### src/rtl/rv_div_pkg.sv
// Shared types for the iterative RV32M divider: op and FSM encodings, default width.
package rv_div_pkg;

  localparam int unsigned XLEN_DEFAULT = 32;

  typedef enum logic [1:0] {
    OP_DIV  = 2'b00,
    OP_DIVU = 2'b01,
    OP_REM  = 2'b10,
    OP_REMU = 2'b11
  } op_e;

  typedef enum logic [1:0] {
    S_IDLE,
    S_CALC,
    S_FIX,
    S_DONE
  } state_e;

  // DIV and REM treat operands as two's-complement; DIVU/REMU as unsigned.
  function automatic logic op_is_signed(input logic [1:0] op);
    return ~op[0];
  endfunction

endpackage

### src/rtl/rv_div_step.sv
// One restoring-division step: shift in the next dividend bit, trial-subtract, select.
module rv_div_step #(
  parameter int unsigned XLEN = 32
) (
  input  logic [XLEN:0]   i_rem,
  input  logic [XLEN-1:0] i_quo,
  input  logic [XLEN-1:0] i_divisor,
  output logic [XLEN:0]   o_rem,
  output logic [XLEN-1:0] o_quo
);

  logic [XLEN:0]   w_shift;
  logic [XLEN+1:0] w_diff;
  logic            w_neg;

  // Trial subtract with one guard bit so the borrow shows up as the sign.
  always_comb begin
    w_shift = {i_rem[XLEN-1:0], i_quo[XLEN-1]};
    w_diff  = {1'b0, w_shift} - {2'b00, i_divisor};
    w_neg   = w_diff[XLEN+1] & ~i_rem[XLEN];
    o_rem   = w_neg ? w_shift : w_diff[XLEN:0];
    o_quo   = {i_quo[XLEN-2:0], ~w_neg};
  end

endmodule

### src/rtl/rv_divider.sv
// Iterative RV32M divider (DIV/DIVU/REM/REMU), one restoring step per cycle.
// Optional macro RV_DIV_FAST_SPECIAL_EN: divide-by-zero and signed overflow
// skip the iteration phase and finish two cycles after accept.
module rv_divider
  import rv_div_pkg::*;
#(
  parameter int unsigned XLEN = XLEN_DEFAULT
) (
  input  logic            i_clk,
  input  logic            i_rst_n,
  input  logic            i_start,
  input  logic [1:0]      i_op,
  input  logic [XLEN-1:0] i_dividend,
  input  logic [XLEN-1:0] i_divisor,
  input  logic            i_flush,
  output logic            o_busy,
  output logic            o_valid,
  output logic [XLEN-1:0] o_result
);

  localparam int unsigned CW = $clog2(XLEN);

  state_e          r_state, w_next;
  op_e             r_op;
  logic            r_qsign, r_rsign;
  logic [XLEN-1:0] r_dvsr, r_quo, r_result;
  logic [XLEN:0]   r_rem;
  logic [CW-1:0]   r_cnt;

  logic            w_accept, w_signed, w_a_neg, w_b_neg, w_div0, w_special;
  logic [XLEN-1:0] w_a_mag, w_b_mag, w_step_quo, w_fix;
  logic [XLEN:0]   w_step_rem;

  assign w_signed = op_is_signed(i_op);
  assign w_a_neg  = w_signed & i_dividend[XLEN-1];
  assign w_b_neg  = w_signed & i_divisor[XLEN-1];
  assign w_a_mag  = w_a_neg ? -i_dividend : i_dividend;
  assign w_b_mag  = w_b_neg ? -i_divisor : i_divisor;
  assign w_div0   = (i_divisor == '0);
  assign w_accept = i_start & ~i_flush & ((r_state == S_IDLE) | (r_state == S_DONE));

`ifdef RV_DIV_FAST_SPECIAL_EN
  assign w_special = w_div0 |
                     (w_signed & (i_dividend == {1'b1, {(XLEN-1){1'b0}}}) & (i_divisor == '1));
`else
  assign w_special = 1'b0;
`endif

  rv_div_step #(.XLEN(XLEN)) u_step (
    .i_rem     (r_rem),
    .i_quo     (r_quo),
    .i_divisor (r_dvsr),
    .o_rem     (w_step_rem),
    .o_quo     (w_step_quo)
  );

  // Final sign correction of the selected quotient or remainder.
  always_comb begin
    w_fix = '0;
    if ((r_op == OP_REM) || (r_op == OP_REMU))
      w_fix = r_rsign ? -r_rem[XLEN-1:0] : r_rem[XLEN-1:0];
    else
      w_fix = r_qsign ? -r_quo : r_quo;
  end

  // FSM state register.
  always_ff @(posedge i_clk or negedge i_rst_n) begin
    if (!i_rst_n) r_state <= S_IDLE;
    else          r_state <= w_next;
  end

  // Next-state logic; flush wins over any simultaneous start.
  always_comb begin
    w_next = r_state;
    case (r_state)
      S_IDLE, S_DONE: w_next = w_accept ? (w_special ? S_FIX : S_CALC) : S_IDLE;
      S_CALC: begin
        if (i_flush)                       w_next = S_IDLE;
        else if (r_cnt == CW'(XLEN - 1))   w_next = S_FIX;
      end
      S_FIX:   w_next = i_flush ? S_IDLE : S_DONE;
      default: w_next = S_IDLE;
    endcase
  end

  assign o_busy   = (r_state == S_CALC) | (r_state == S_FIX);
  assign o_valid  = (r_state == S_DONE) & ~i_flush;
  assign o_result = r_result;

  // Operand capture, iteration and result register.
  // Quotient sign is cleared for divide-by-zero so the all-ones quotient survives
  // FIX; the fast path preloads the final magnitudes and lets FIX apply signs.
  always_ff @(posedge i_clk or negedge i_rst_n) begin
    if (!i_rst_n) begin
      r_op     <= OP_DIV;
      r_qsign  <= 1'b0;
      r_rsign  <= 1'b0;
      r_dvsr   <= '0;
      r_quo    <= '0;
      r_rem    <= '0;
      r_cnt    <= '0;
      r_result <= '0;
    end else if (w_accept) begin
      r_op    <= op_e'(i_op);
      r_qsign <= (w_a_neg ^ w_b_neg) & ~w_div0;
      r_rsign <= w_a_neg;
      r_dvsr  <= w_b_mag;
      r_cnt   <= '0;
      if (w_special) begin
        r_quo <= w_div0 ? '1 : w_a_mag;
        r_rem <= w_div0 ? {1'b0, w_a_mag} : '0;
      end else begin
        r_quo <= w_a_mag;
        r_rem <= '0;
      end
    end else if (r_state == S_CALC) begin
      r_quo <= w_step_quo;
      r_rem <= w_step_rem;
      r_cnt <= r_cnt + 1'b1;
    end else if ((r_state == S_FIX) && !i_flush) begin
      r_result <= w_fix;
    end
  end

endmodule

### config.mk
export PLATFORM = ihp-sg13g2
export DESIGN_NAME = rv_divider
export DESIGN_NICKNAME = d
export VERILOG_FILES = /design/src/rtl/rv_div_pkg.sv /design/src/rtl/rv_div_step.sv /design/src/rtl/rv_divider.sv
export SDC_FILE = /design/constraint.sdc
export NUM_CORES = 1
export LEC_CHECK = 0
export BUFFER_PORTS_ARGS = -buffer_cell sg13g2_buf_2
export CORE_MARGIN = 20
export CORE_UTILIZATION = 56
export CTS_BUF_LIST = sg13g2_buf_8
export CTS_CLUSTER_DIAMETER = 60
export CTS_CLUSTER_SIZE = 6
export DETAILED_ROUTE_END_ITERATION = 7
export GPL_ROUTABILITY_DRIVEN = 0
export PLACE_DENSITY = 0.79
export SLEW_MARGIN = 20
export SYNTH_ARGS = -nofsm -noshare
export SYNTH_HDL_FRONTEND = slang
export SYNTH_SLANG_ARGS = --single-unit
### constraint.sdc
create_clock -name i_clk -period 2.35 [get_ports i_clk]
set_input_delay 0.47 -clock i_clk [delete_from_list [all_inputs] [get_ports i_clk]]
set_output_delay 0.47 -clock i_clk [all_outputs]
set_load 0.05 [all_outputs]
==> metrics, run 1 <==
Switching Fraction 32.8%; post-place instance area 0.0203 sq mm; Mapped Cells 1,374; WL per Instance 25.2 um; Final Max Tran Viols 0; # IOs 104; Post-layout nets 1,713; commonest non-fill, non-tap cell in the layout buf_1; vias after detailed routing 10,483; via-per-instance ratio 6.35; first-pass GRT wire length 64.5 mm; crit path capture type register; max-fanout violation count 1; Slowest cell on crit path a221oi_1; Die Width 224 um; Metal4 wire len 2.31 mm; crit path time final 2.43 ns; Tcrit/Tclk final 103%; initial antenna violation count 0; Final Non-Filler Cells 1,652; hold crit path type reg -> reg; r2r setup slk -0.08 ns; CP most frequent cell buf_8; TritonCTS clock tree done; layout filler cell count 1,632; crit path kind reg -> reg; die area 0.0501 sq mm; largest net degree at the start of global routing 17; Static Leak 788 nW; critical path launch point type register; ant diodes 0; Initial Util 58.0%; global route overflow 0; crit-path max cell delay 0.25 ns; Final WS setup -0.0814 ns; outcome finished with violations; hold slack 0.276 ns; syn_area_per_cell 13.8 sq um; 1st-iter DRT viols 577; Clock Power Share 21.0%; CP max FO 8; Max VDD drop 0.00850 V; CTS Hold Bufs 0; H-tree depth 5; Cell Chain, Critical Path buf_8 -> nand2b_1 -> a21o_1 -> a21oi_2 -> a221oi_1 -> o21ai_1 -> buf_2 -> nand3b_1 -> a221oi_1 -> a21oi_2 -> a22oi_1 -> buf_8 -> buf_8 -> nor3_2 -> xnor2_1 -> o21ai_1; Net Count, Synth 1,444; worst r2r src r_dvsr[5]; Sink Count 139; total power 11.2 mW; Comb power frac 39.5%; synth-to-layout area growth 16.9%; FP Rows 47; Slew HR 79.0%; arrival time at the worst endpoint 2.60 ns; fin util 67.8%; final WL 41.7 mm; #FFs+latches synth 139; max_cap viols 0; Fin Setup TNS -0.732 ns; violated checks max-fanout violations, negative setup slack; IO Port Bufs 103; CTS clk-pin slew, worst paths 0.02 ns; Worst Skew 0.00695 ns; # DRC 0; sequential cell fraction of total power 39.6%; hold depth 2; Tap Count 0; Post-Syn Area 0.0189 sq mm; Place WS -0.125 ns; DPL Wire Length 32.0 mm; Reg2Reg Depth 16; number of global-route vias before repair 9,992; cell internal pwr 7.52 mW; commonest cells after routing, fill and taps aside buf_1, o21ai_1, nand2_1; f_max 0.411 GHz; Synth cell types 34; Psw 3.67 mW; sequential-to-total area share from yosys stat 36.0%; start point of the worst hold path o_result[3]; cts bufs inserted 49; 1st-pass router iterations 5; design area 0.0221 sq mm; CP Launch Point r_dvsr[5]; Final ANT Viol Nets 0; Metal3 routed WL 16.7 mm; required time of the critical path 2.51 ns; pwr/cell area 506 mW/mm^2; Metal2 wire length 22.7 mm; placed instance count 1,554; CTS max path bufs 3; RSZ-0062 raised after global routing true; Root Driver buf_8; worst slew pin tran 0.525 ns; gr usage total 10.7%; Final Hold Vio Count 0; fraction of layout cells with a size suffix above 1 14.0%; Warnings, synthesis 1; Worst-Skew Late Latency 0.31 ns; Core Area 0.0326 sq mm; # setup viols final 26; Die Ht 224 um
==> critical path: cells and delay by family, from the launching register on <==
| family | cells | cell delay, ns |
|---|---|---|
| simple gates | 3 | 0.30 |
| buf+inv | 4 | 0.42 |
| compound gates | 8 | 1.23 |
| xor+xnor | 1 | 0.12 |
| flops | 1 | 0.20 |
==> final timing paths <==
kind,to
worst max-delay path,r_rem[5]
worst min register to register,o_result[3]
worst min-delay path,o_result[3]
max in group asynchronous,r_dvsr[3]
min in group asynchronous,r_rem[31]
worst max register to register,r_rem[5]
==> final cells by class <==
cell class | instances | area, sq um | area share (%)
clock buffers | 49 | 1160 | 5.23
clock inverters | 11 | 59.9 | 0.271
inverters | 61 | 332 | 1.50
multi-input cells | 1052 | 10900 | 49.3
flip-flops and latches | 139 | 6840 | 30.9
repair buffers | 340 | 2830 | 12.8
==> synthesized netlist by cell type (all sizes together) <==
cell type  instances  area [sq um]
nand4             11           120
a21oi             61           564
nand3             33           299
a221oi            12           174
or2               21           191
mux2              18           327
buf              122          1020
inv               61           332
nor4              22           348
o21ai            200          1810
and3               1          12.7
and4               2          29.0
nor3              50           461
nand3b             9           114
a21o               8           102
nand2            188          1360
nor2b             32           290
xor2              54           784
xnor2            129          1870
and2              16           145
or3               13           165
a22oi             26           282
nor2              82           599
or4               17           247
dfrbpq           139          6810
nand2b            47           437
==> routing by layer <==
layer / share of wire, % / GRT usage (%)
Metal2: 54 / 28.0
Metal3: 40 / 15.8
Metal4: 5.6 / 0.505
Metal5: 0.079 / 0
==> state kept, by name (all words and copies together) (netlist names) <==
name,cells
r_rem,33
o_result,32
r_op,1
r_quo,32
r_qsign,1
r_state,2
r_cnt,5
r_dvsr,32
r_rsign,1
==> power by group through the flow <==
| stage | clock network (mW) | logic (mW) | registers [mW] |
|---|---|---|---|
| after floorplan | 0 | 3.08 | 4.22 |
| after global placement | 0 | 3.79 | 4.40 |
| after detailed placement | 0 | 3.88 | 4.42 |
| after CTS | 2.35 | 3.96 | 4.40 |
| after global routing | 2.47 | 4.77 | 4.48 |
| final | 2.34 | 4.42 | 4.43 |
==> cells by family after synthesis <==
logic type,synth area share [%]
buffers and inverters,7.17
multiplexers,1.73
AO/OA/AOI/OAI,15.5
XOR/XNOR,14.0
AND/OR/NAND/NOR,25.5
flip-flops,36.0
==> timing repair <==
action / 4_1_cts / 5_1_grt
resized for setup: 7 / 45
pin swaps: 6 / 51
setup buffers: 2 / 37
endpoints found under the setup margin: 28 / 39
cloned: 0 / 0
Note: power is estimated with default switching activity, not from simulation.
==> run 2: changes to the inputs <==
--- a/config.mk
+++ b/config.mk
@@ -13,7 +13,7 @@
 export CTS_CLUSTER_SIZE = 6
 export DETAILED_ROUTE_END_ITERATION = 7
 export GPL_ROUTABILITY_DRIVEN = 0
-export PLACE_DENSITY = 0.79
+export PLACE_DENSITY = 0.76
 export SLEW_MARGIN = 20
 export SYNTH_ARGS = -nofsm -noshare
 export SYNTH_HDL_FRONTEND = slang
==> constraint.sdc (replaced) <==
create_clock -name i_clk -period 3.1 [get_ports i_clk]
set_input_delay 0.62 -clock i_clk [delete_from_list [all_inputs] [get_ports i_clk]]
set_output_delay 0.62 -clock i_clk [all_outputs]
set_load 0.05 [all_outputs]
==> metrics, run 2 (synthesized netlist as in run 1, its figures left out) <==
outcome finished with violations; violated checks max-fanout violations; crit-path max cell delay 0.29 ns; Sink Count 139; Die Width 224 um; RSZ-0062 raised after global routing false; crit path capture type register; commonest non-fill, non-tap cell in the layout o21ai_1; CP max FO 5; worst slew pin tran 0.414 ns; initial antenna violation count 0; Metal3 routed WL 15.6 mm; vias after detailed routing 9,758; max reg flops 33; Post-layout nets 1,598; post-cts gate resize count 0; Static Leak 844 nW; Slew HR 83.5%; fraction of layout cells with a size suffix above 1 11.0%; Cell Chain, Critical Path buf_2 -> nor4_2 -> nand4_1 -> nor4_2 -> and4_1 -> nand4_1 -> or3_1 -> or4_1 -> nor4_2 -> nand2b_2 -> o21ai_1 -> nand3_1 -> o21ai_1; Psw 2.55 mW; H-tree depth 5; Max VDD drop 0.0106 V; ant diodes 0; WL per Instance 25.1 um; Place WS 0.114 ns; Worst Skew 0.00883 ns; Reg2Reg Depth 14; f_max 0.366 GHz; required time of the critical path 3.27 ns; Metal2 wire length 21.4 mm; hold slack 0.281 ns; post-CTS repair timing setup buffer count 0; Metal4 wire len 1.53 mm; Comb power frac 35.1%; Final WS setup 0.371 ns; die area 0.0501 sq mm; Die Ht 224 um; Final Max Tran Viols 0; arrival time at the worst endpoint 2.90 ns; TritonCTS clock tree done; commonest cells after routing, fill and taps aside o21ai_1, nand2_1, dfrbpq_1; CP top delay family simple AND/OR/NAND/NOR gates; crit path time final 2.73 ns; crit path buf inv count 1; Most flops, register r_rem; Tcrit/Tclk final 88.0%; final WL 38.5 mm; hold crit path type reg -> reg; cts bufs inserted 49; Slowest cell on crit path or4_1; # setup viols final 0; Initial Util 58.0%; CTS clk-pin slew, worst paths 0.03 ns; Tap Count 0; CTS Hold Bufs 0; Crit path depth 13; number of global-route vias before repair 9,468; total power 7.89 mW; Worst-Skew Late Latency 0.31 ns; Core Area 0.0326 sq mm; max-fanout violation count 1; 1st-iter DRT viols 567; critical path launch point type input port; DPL Wire Length 30.7 mm; Clock Power Share 22.3%; Root Driver buf_8; Fin Setup TNS 0 ns; cell internal pwr 5.34 mW; first-pass GRT wire length 61.1 mm; 1st-pass router iterations 7; IO Port Bufs 103; global route overflow 0; gr usage total 10.1%; CP most frequent cell nor4_2; CTS max path bufs 3; crit path kind in -> reg; Final Hold Vio Count 0; via-per-instance ratio 6.35; post-place instance area 0.0197 sq mm; placed instance count 1,477; synth-to-layout area growth 10.7%; largest net degree at the start of global routing 17; hold depth 2; max_cap viols 0; Final Non-Filler Cells 1,537; design area 0.0209 sq mm; Switching Fraction 32.3%; Final ANT Viol Nets 0; FP Rows 47; sequential cell fraction of total power 42.6%; max layer used Metal5; fin util 64.2%; pwr/cell area 377 mW/mm^2; # DRC 0; # IOs 104
-- run 2: changes by cell type in the layout (fill, tap and decap cells not counted), sizes merged --
cell	before	now
buf	389	274
-- run 2: per-layer routing --
metal	vias to the layer above	global-route usage [%]
Metal5	-	0
Metal3	283	14.9
Metal2	4444	27.0
Metal4	2	0
Metal1	5029	-
-- run 2: power by group through the flow --
stage	sequential (mW)	combinational [mW]	clock, mW
after global routing	3.41	3.05	1.86
after floorplan	3.20	2.34	0
final	3.36	2.77	1.76
after detailed placement	3.38	2.71	0
after CTS	3.36	2.74	1.77
after global placement	3.37	2.66	0
-- run 2: final cells by class --
| type | instances | area [sq um] |
|---|---|---|
| clock buffers | 49 | 1160 |
| flip-flops and latches | 139 | 6810 |
| repair buffers | 225 | 1820 |
| multi-input cells | 1052 | 10700 |
| fillers | 1712 | 11700 |
| clock inverters | 11 | 59.9 |
| inverters | 61 | 332 |
-- run 2: worst min-delay path, cell delays in order, from the launching register on --
cell and delay (ns):
dfrbpq_1 0.17, nand2_1 0.04, o21ai_1 0.04
-- run 2: path summary, 6_finish.rpt --
kind | start | to | slack, ns
setup reg to reg | r_dvsr[5] | r_rem[4] | 0.41
hold reg to reg | o_result[1] | o_result[1] | 0.28
min in group asynchronous | i_rst_n | o_result[25] | 0.61
max in group asynchronous | i_rst_n | r_quo[21] | 1.67
hold / removal | o_result[1] | o_result[1] | 0.28
setup / recovery | i_dividend[1] | r_quo[31] | 0.37
==> run 3: changes to the inputs <==
--- a/config.mk
+++ b/config.mk
@@ -14,6 +14,7 @@
 export DETAILED_ROUTE_END_ITERATION = 7
 export GPL_ROUTABILITY_DRIVEN = 0
 export PLACE_DENSITY = 0.76
+export SETUP_SLACK_MARGIN = 0.4
 export SLEW_MARGIN = 20
 export SYNTH_ARGS = -nofsm -noshare
 export SYNTH_HDL_FRONTEND = slang
==> metrics, run 3 (synthesized netlist as in run 1, its figures left out) <==
fraction of layout cells with a size suffix above 1 11.3%; Sequential Area 0.00681 sq mm; largest net degree at the start of global routing 17; Cell Chain, Critical Path buf_2 -> nor4_2 -> nand4_1 -> nor4_2 -> and4_1 -> nand4_1 -> or3_1 -> or4_1 -> nor4_2 -> nand2b_2 -> o21ai_1 -> nand3_1 -> o21ai_1; Comb power frac 35.3%; Final Max Tran Viols 0; die area 0.0501 sq mm; final WL 38.8 mm; # setup viols final 0; initial antenna violation count 0; Psw 2.56 mW; CTS clk-pin slew, worst paths 0.02 ns; commonest cells after routing, fill and taps aside o21ai_1, nand2_1, dfrbpq_1; gr usage total 10.1%; cell internal pwr 5.37 mW; Die Ht 224 um; Slew HR 82.8%; max_cap viols 0; layout filler cell count 1,706; synth-to-layout area growth 11.5%; Static Leak 835 nW; ant diodes 0; FP Rows 47; number of global-route vias before repair 9,468; Initial Util 58.0%; Switching Fraction 32.3%; max reg flops 33; Fin Setup TNS 0 ns; CTS max path bufs 3; CTS Hold Bufs 0; Die Width 224 um; worst slew pin tran 0.431 ns; Sink Count 139; max-fanout violation count 1; Post-layout nets 1,616; arrival time at the worst endpoint 2.78 ns; total power 7.92 mW; critical path launch point type input port; WL per Instance 25.0 um; DPL Wire Length 30.7 mm; crit path kind in -> reg; RSZ-0062 raised after global routing false; first-pass GRT wire length 61.1 mm; crit path buf inv count 1; Slowest cell on crit path or4_1; Final ANT Viol Nets 0; Worst Skew 0.00905 ns; # DRC 0; Root Driver buf_8; sequential cell fraction of total power 42.4%; CP most frequent cell nor4_2; crit path time final 2.61 ns; pwr/cell area 376 mW/mm^2; Tcrit/Tclk final 84.2%; global route overflow 0; crit path capture type register; Core Area 0.0326 sq mm; Tap Count 0; CP top delay family simple AND/OR/NAND/NOR gates; CP max FO 5; TritonCTS clock tree done; # IOs 104; f_max 0.383 GHz; Clock Power Share 22.3%; area taken by multi-input logic gates 0.0107 sq mm; via-per-instance ratio 6.32; 1st-iter DRT viols 554; violated checks max-fanout violations; H-tree depth 5; 1st-pass router iterations 5; outcome finished with violations; IO Port Bufs 103; hold crit path type reg -> reg; vias after detailed routing 9,827; Most flops, register r_rem; Max VDD drop 0.0107 V; required time of the critical path 3.28 ns; Worst-Skew Late Latency 0.31 ns; commonest non-fill, non-tap cell in the layout o21ai_1; crit-path max cell delay 0.29 ns; Final Hold Vio Count 0; cts bufs inserted 49
## run 3: worst min-delay path: cells and delay by family, from the launching register on
| family | cells | cell delay (ns) |
|---|---|---|
| flops | 1 | 0.17 |
| compound gates | 1 | 0.04 |
| simple gates | 1 | 0.04 |
## run 3: routing by layer
| layer | part of all wire [%] | wire length [um] | GRT usage [%] |
|---|---|---|---|
| Metal5 | 0.018 | 7 | 0 |
| Metal4 | 4.3 | 1670 | 0 |
| Metal3 | 41 | 15700 | 14.9 |
| Metal2 | 55 | 21400 | 27.0 |
## run 3: power groups by stage
| stage | sequential (mW) | combinational [mW] | clock [mW] |
|---|---|---|---|
| after detailed placement | 3.38 | 2.71 | 0 |
| after CTS | 3.36 | 2.74 | 1.77 |
| final | 3.36 | 2.80 | 1.76 |
| after global routing | 3.41 | 3.08 | 1.85 |
| after floorplan | 3.20 | 2.34 | 0 |
| after global placement | 3.37 | 2.66 | 0 |
## run 3: path summary, 6_finish.rpt
path                                endpoint     startpoint  cells after the start  slack (ns)
worst max-delay path               r_quo[31]  i_dividend[1]                     13        0.49
worst min-delay path            o_result[22]   o_result[22]                      2        0.28
worst max register to register     r_rem[30]      r_dvsr[5]                     15        0.51
worst min register to register  o_result[22]   o_result[22]                      2        0.28
max in group asynchronous          r_quo[21]        i_rst_n                      4        1.66
min in group asynchronous       o_result[25]        i_rst_n                      1        0.62
## run 3: what timing repair did
action | CTS | global route
gates resized for setup | 0 | 3
endpoints found under the setup margin | 0 | 43
setup buffers | 0 | 18
## run 3: layout make-up
cell class / instances / area share, %
clock buffers: 49 / 5.48
clock inverters: 11 / 0.284
inverters: 61 / 1.58
multi-input cells: 1052 / 51.0
flip-flops and latches: 139 / 32.3
repair buffers: 243 / 9.36
## run 3: per-stage QoR
step | instances | util [%] | hold slack, ns | instance area, sq um | worst slack (ns)
global placement | 1477 | 60.5 | 0.273 | 19700 | 0.249
floorplan | 1374 | - | 0.262 | 18900 | 0.541
finish | 1555 | 64.7 | 0.281 | 21100 | 0.490
CTS | 1537 | 64.2 | 0.284 | 20900 | 0.428
detailed placement | 1477 | 60.5 | 0.276 | 19700 | 0.114
global route | 1555 | 64.7 | 0.301 | 21100 | 0.373
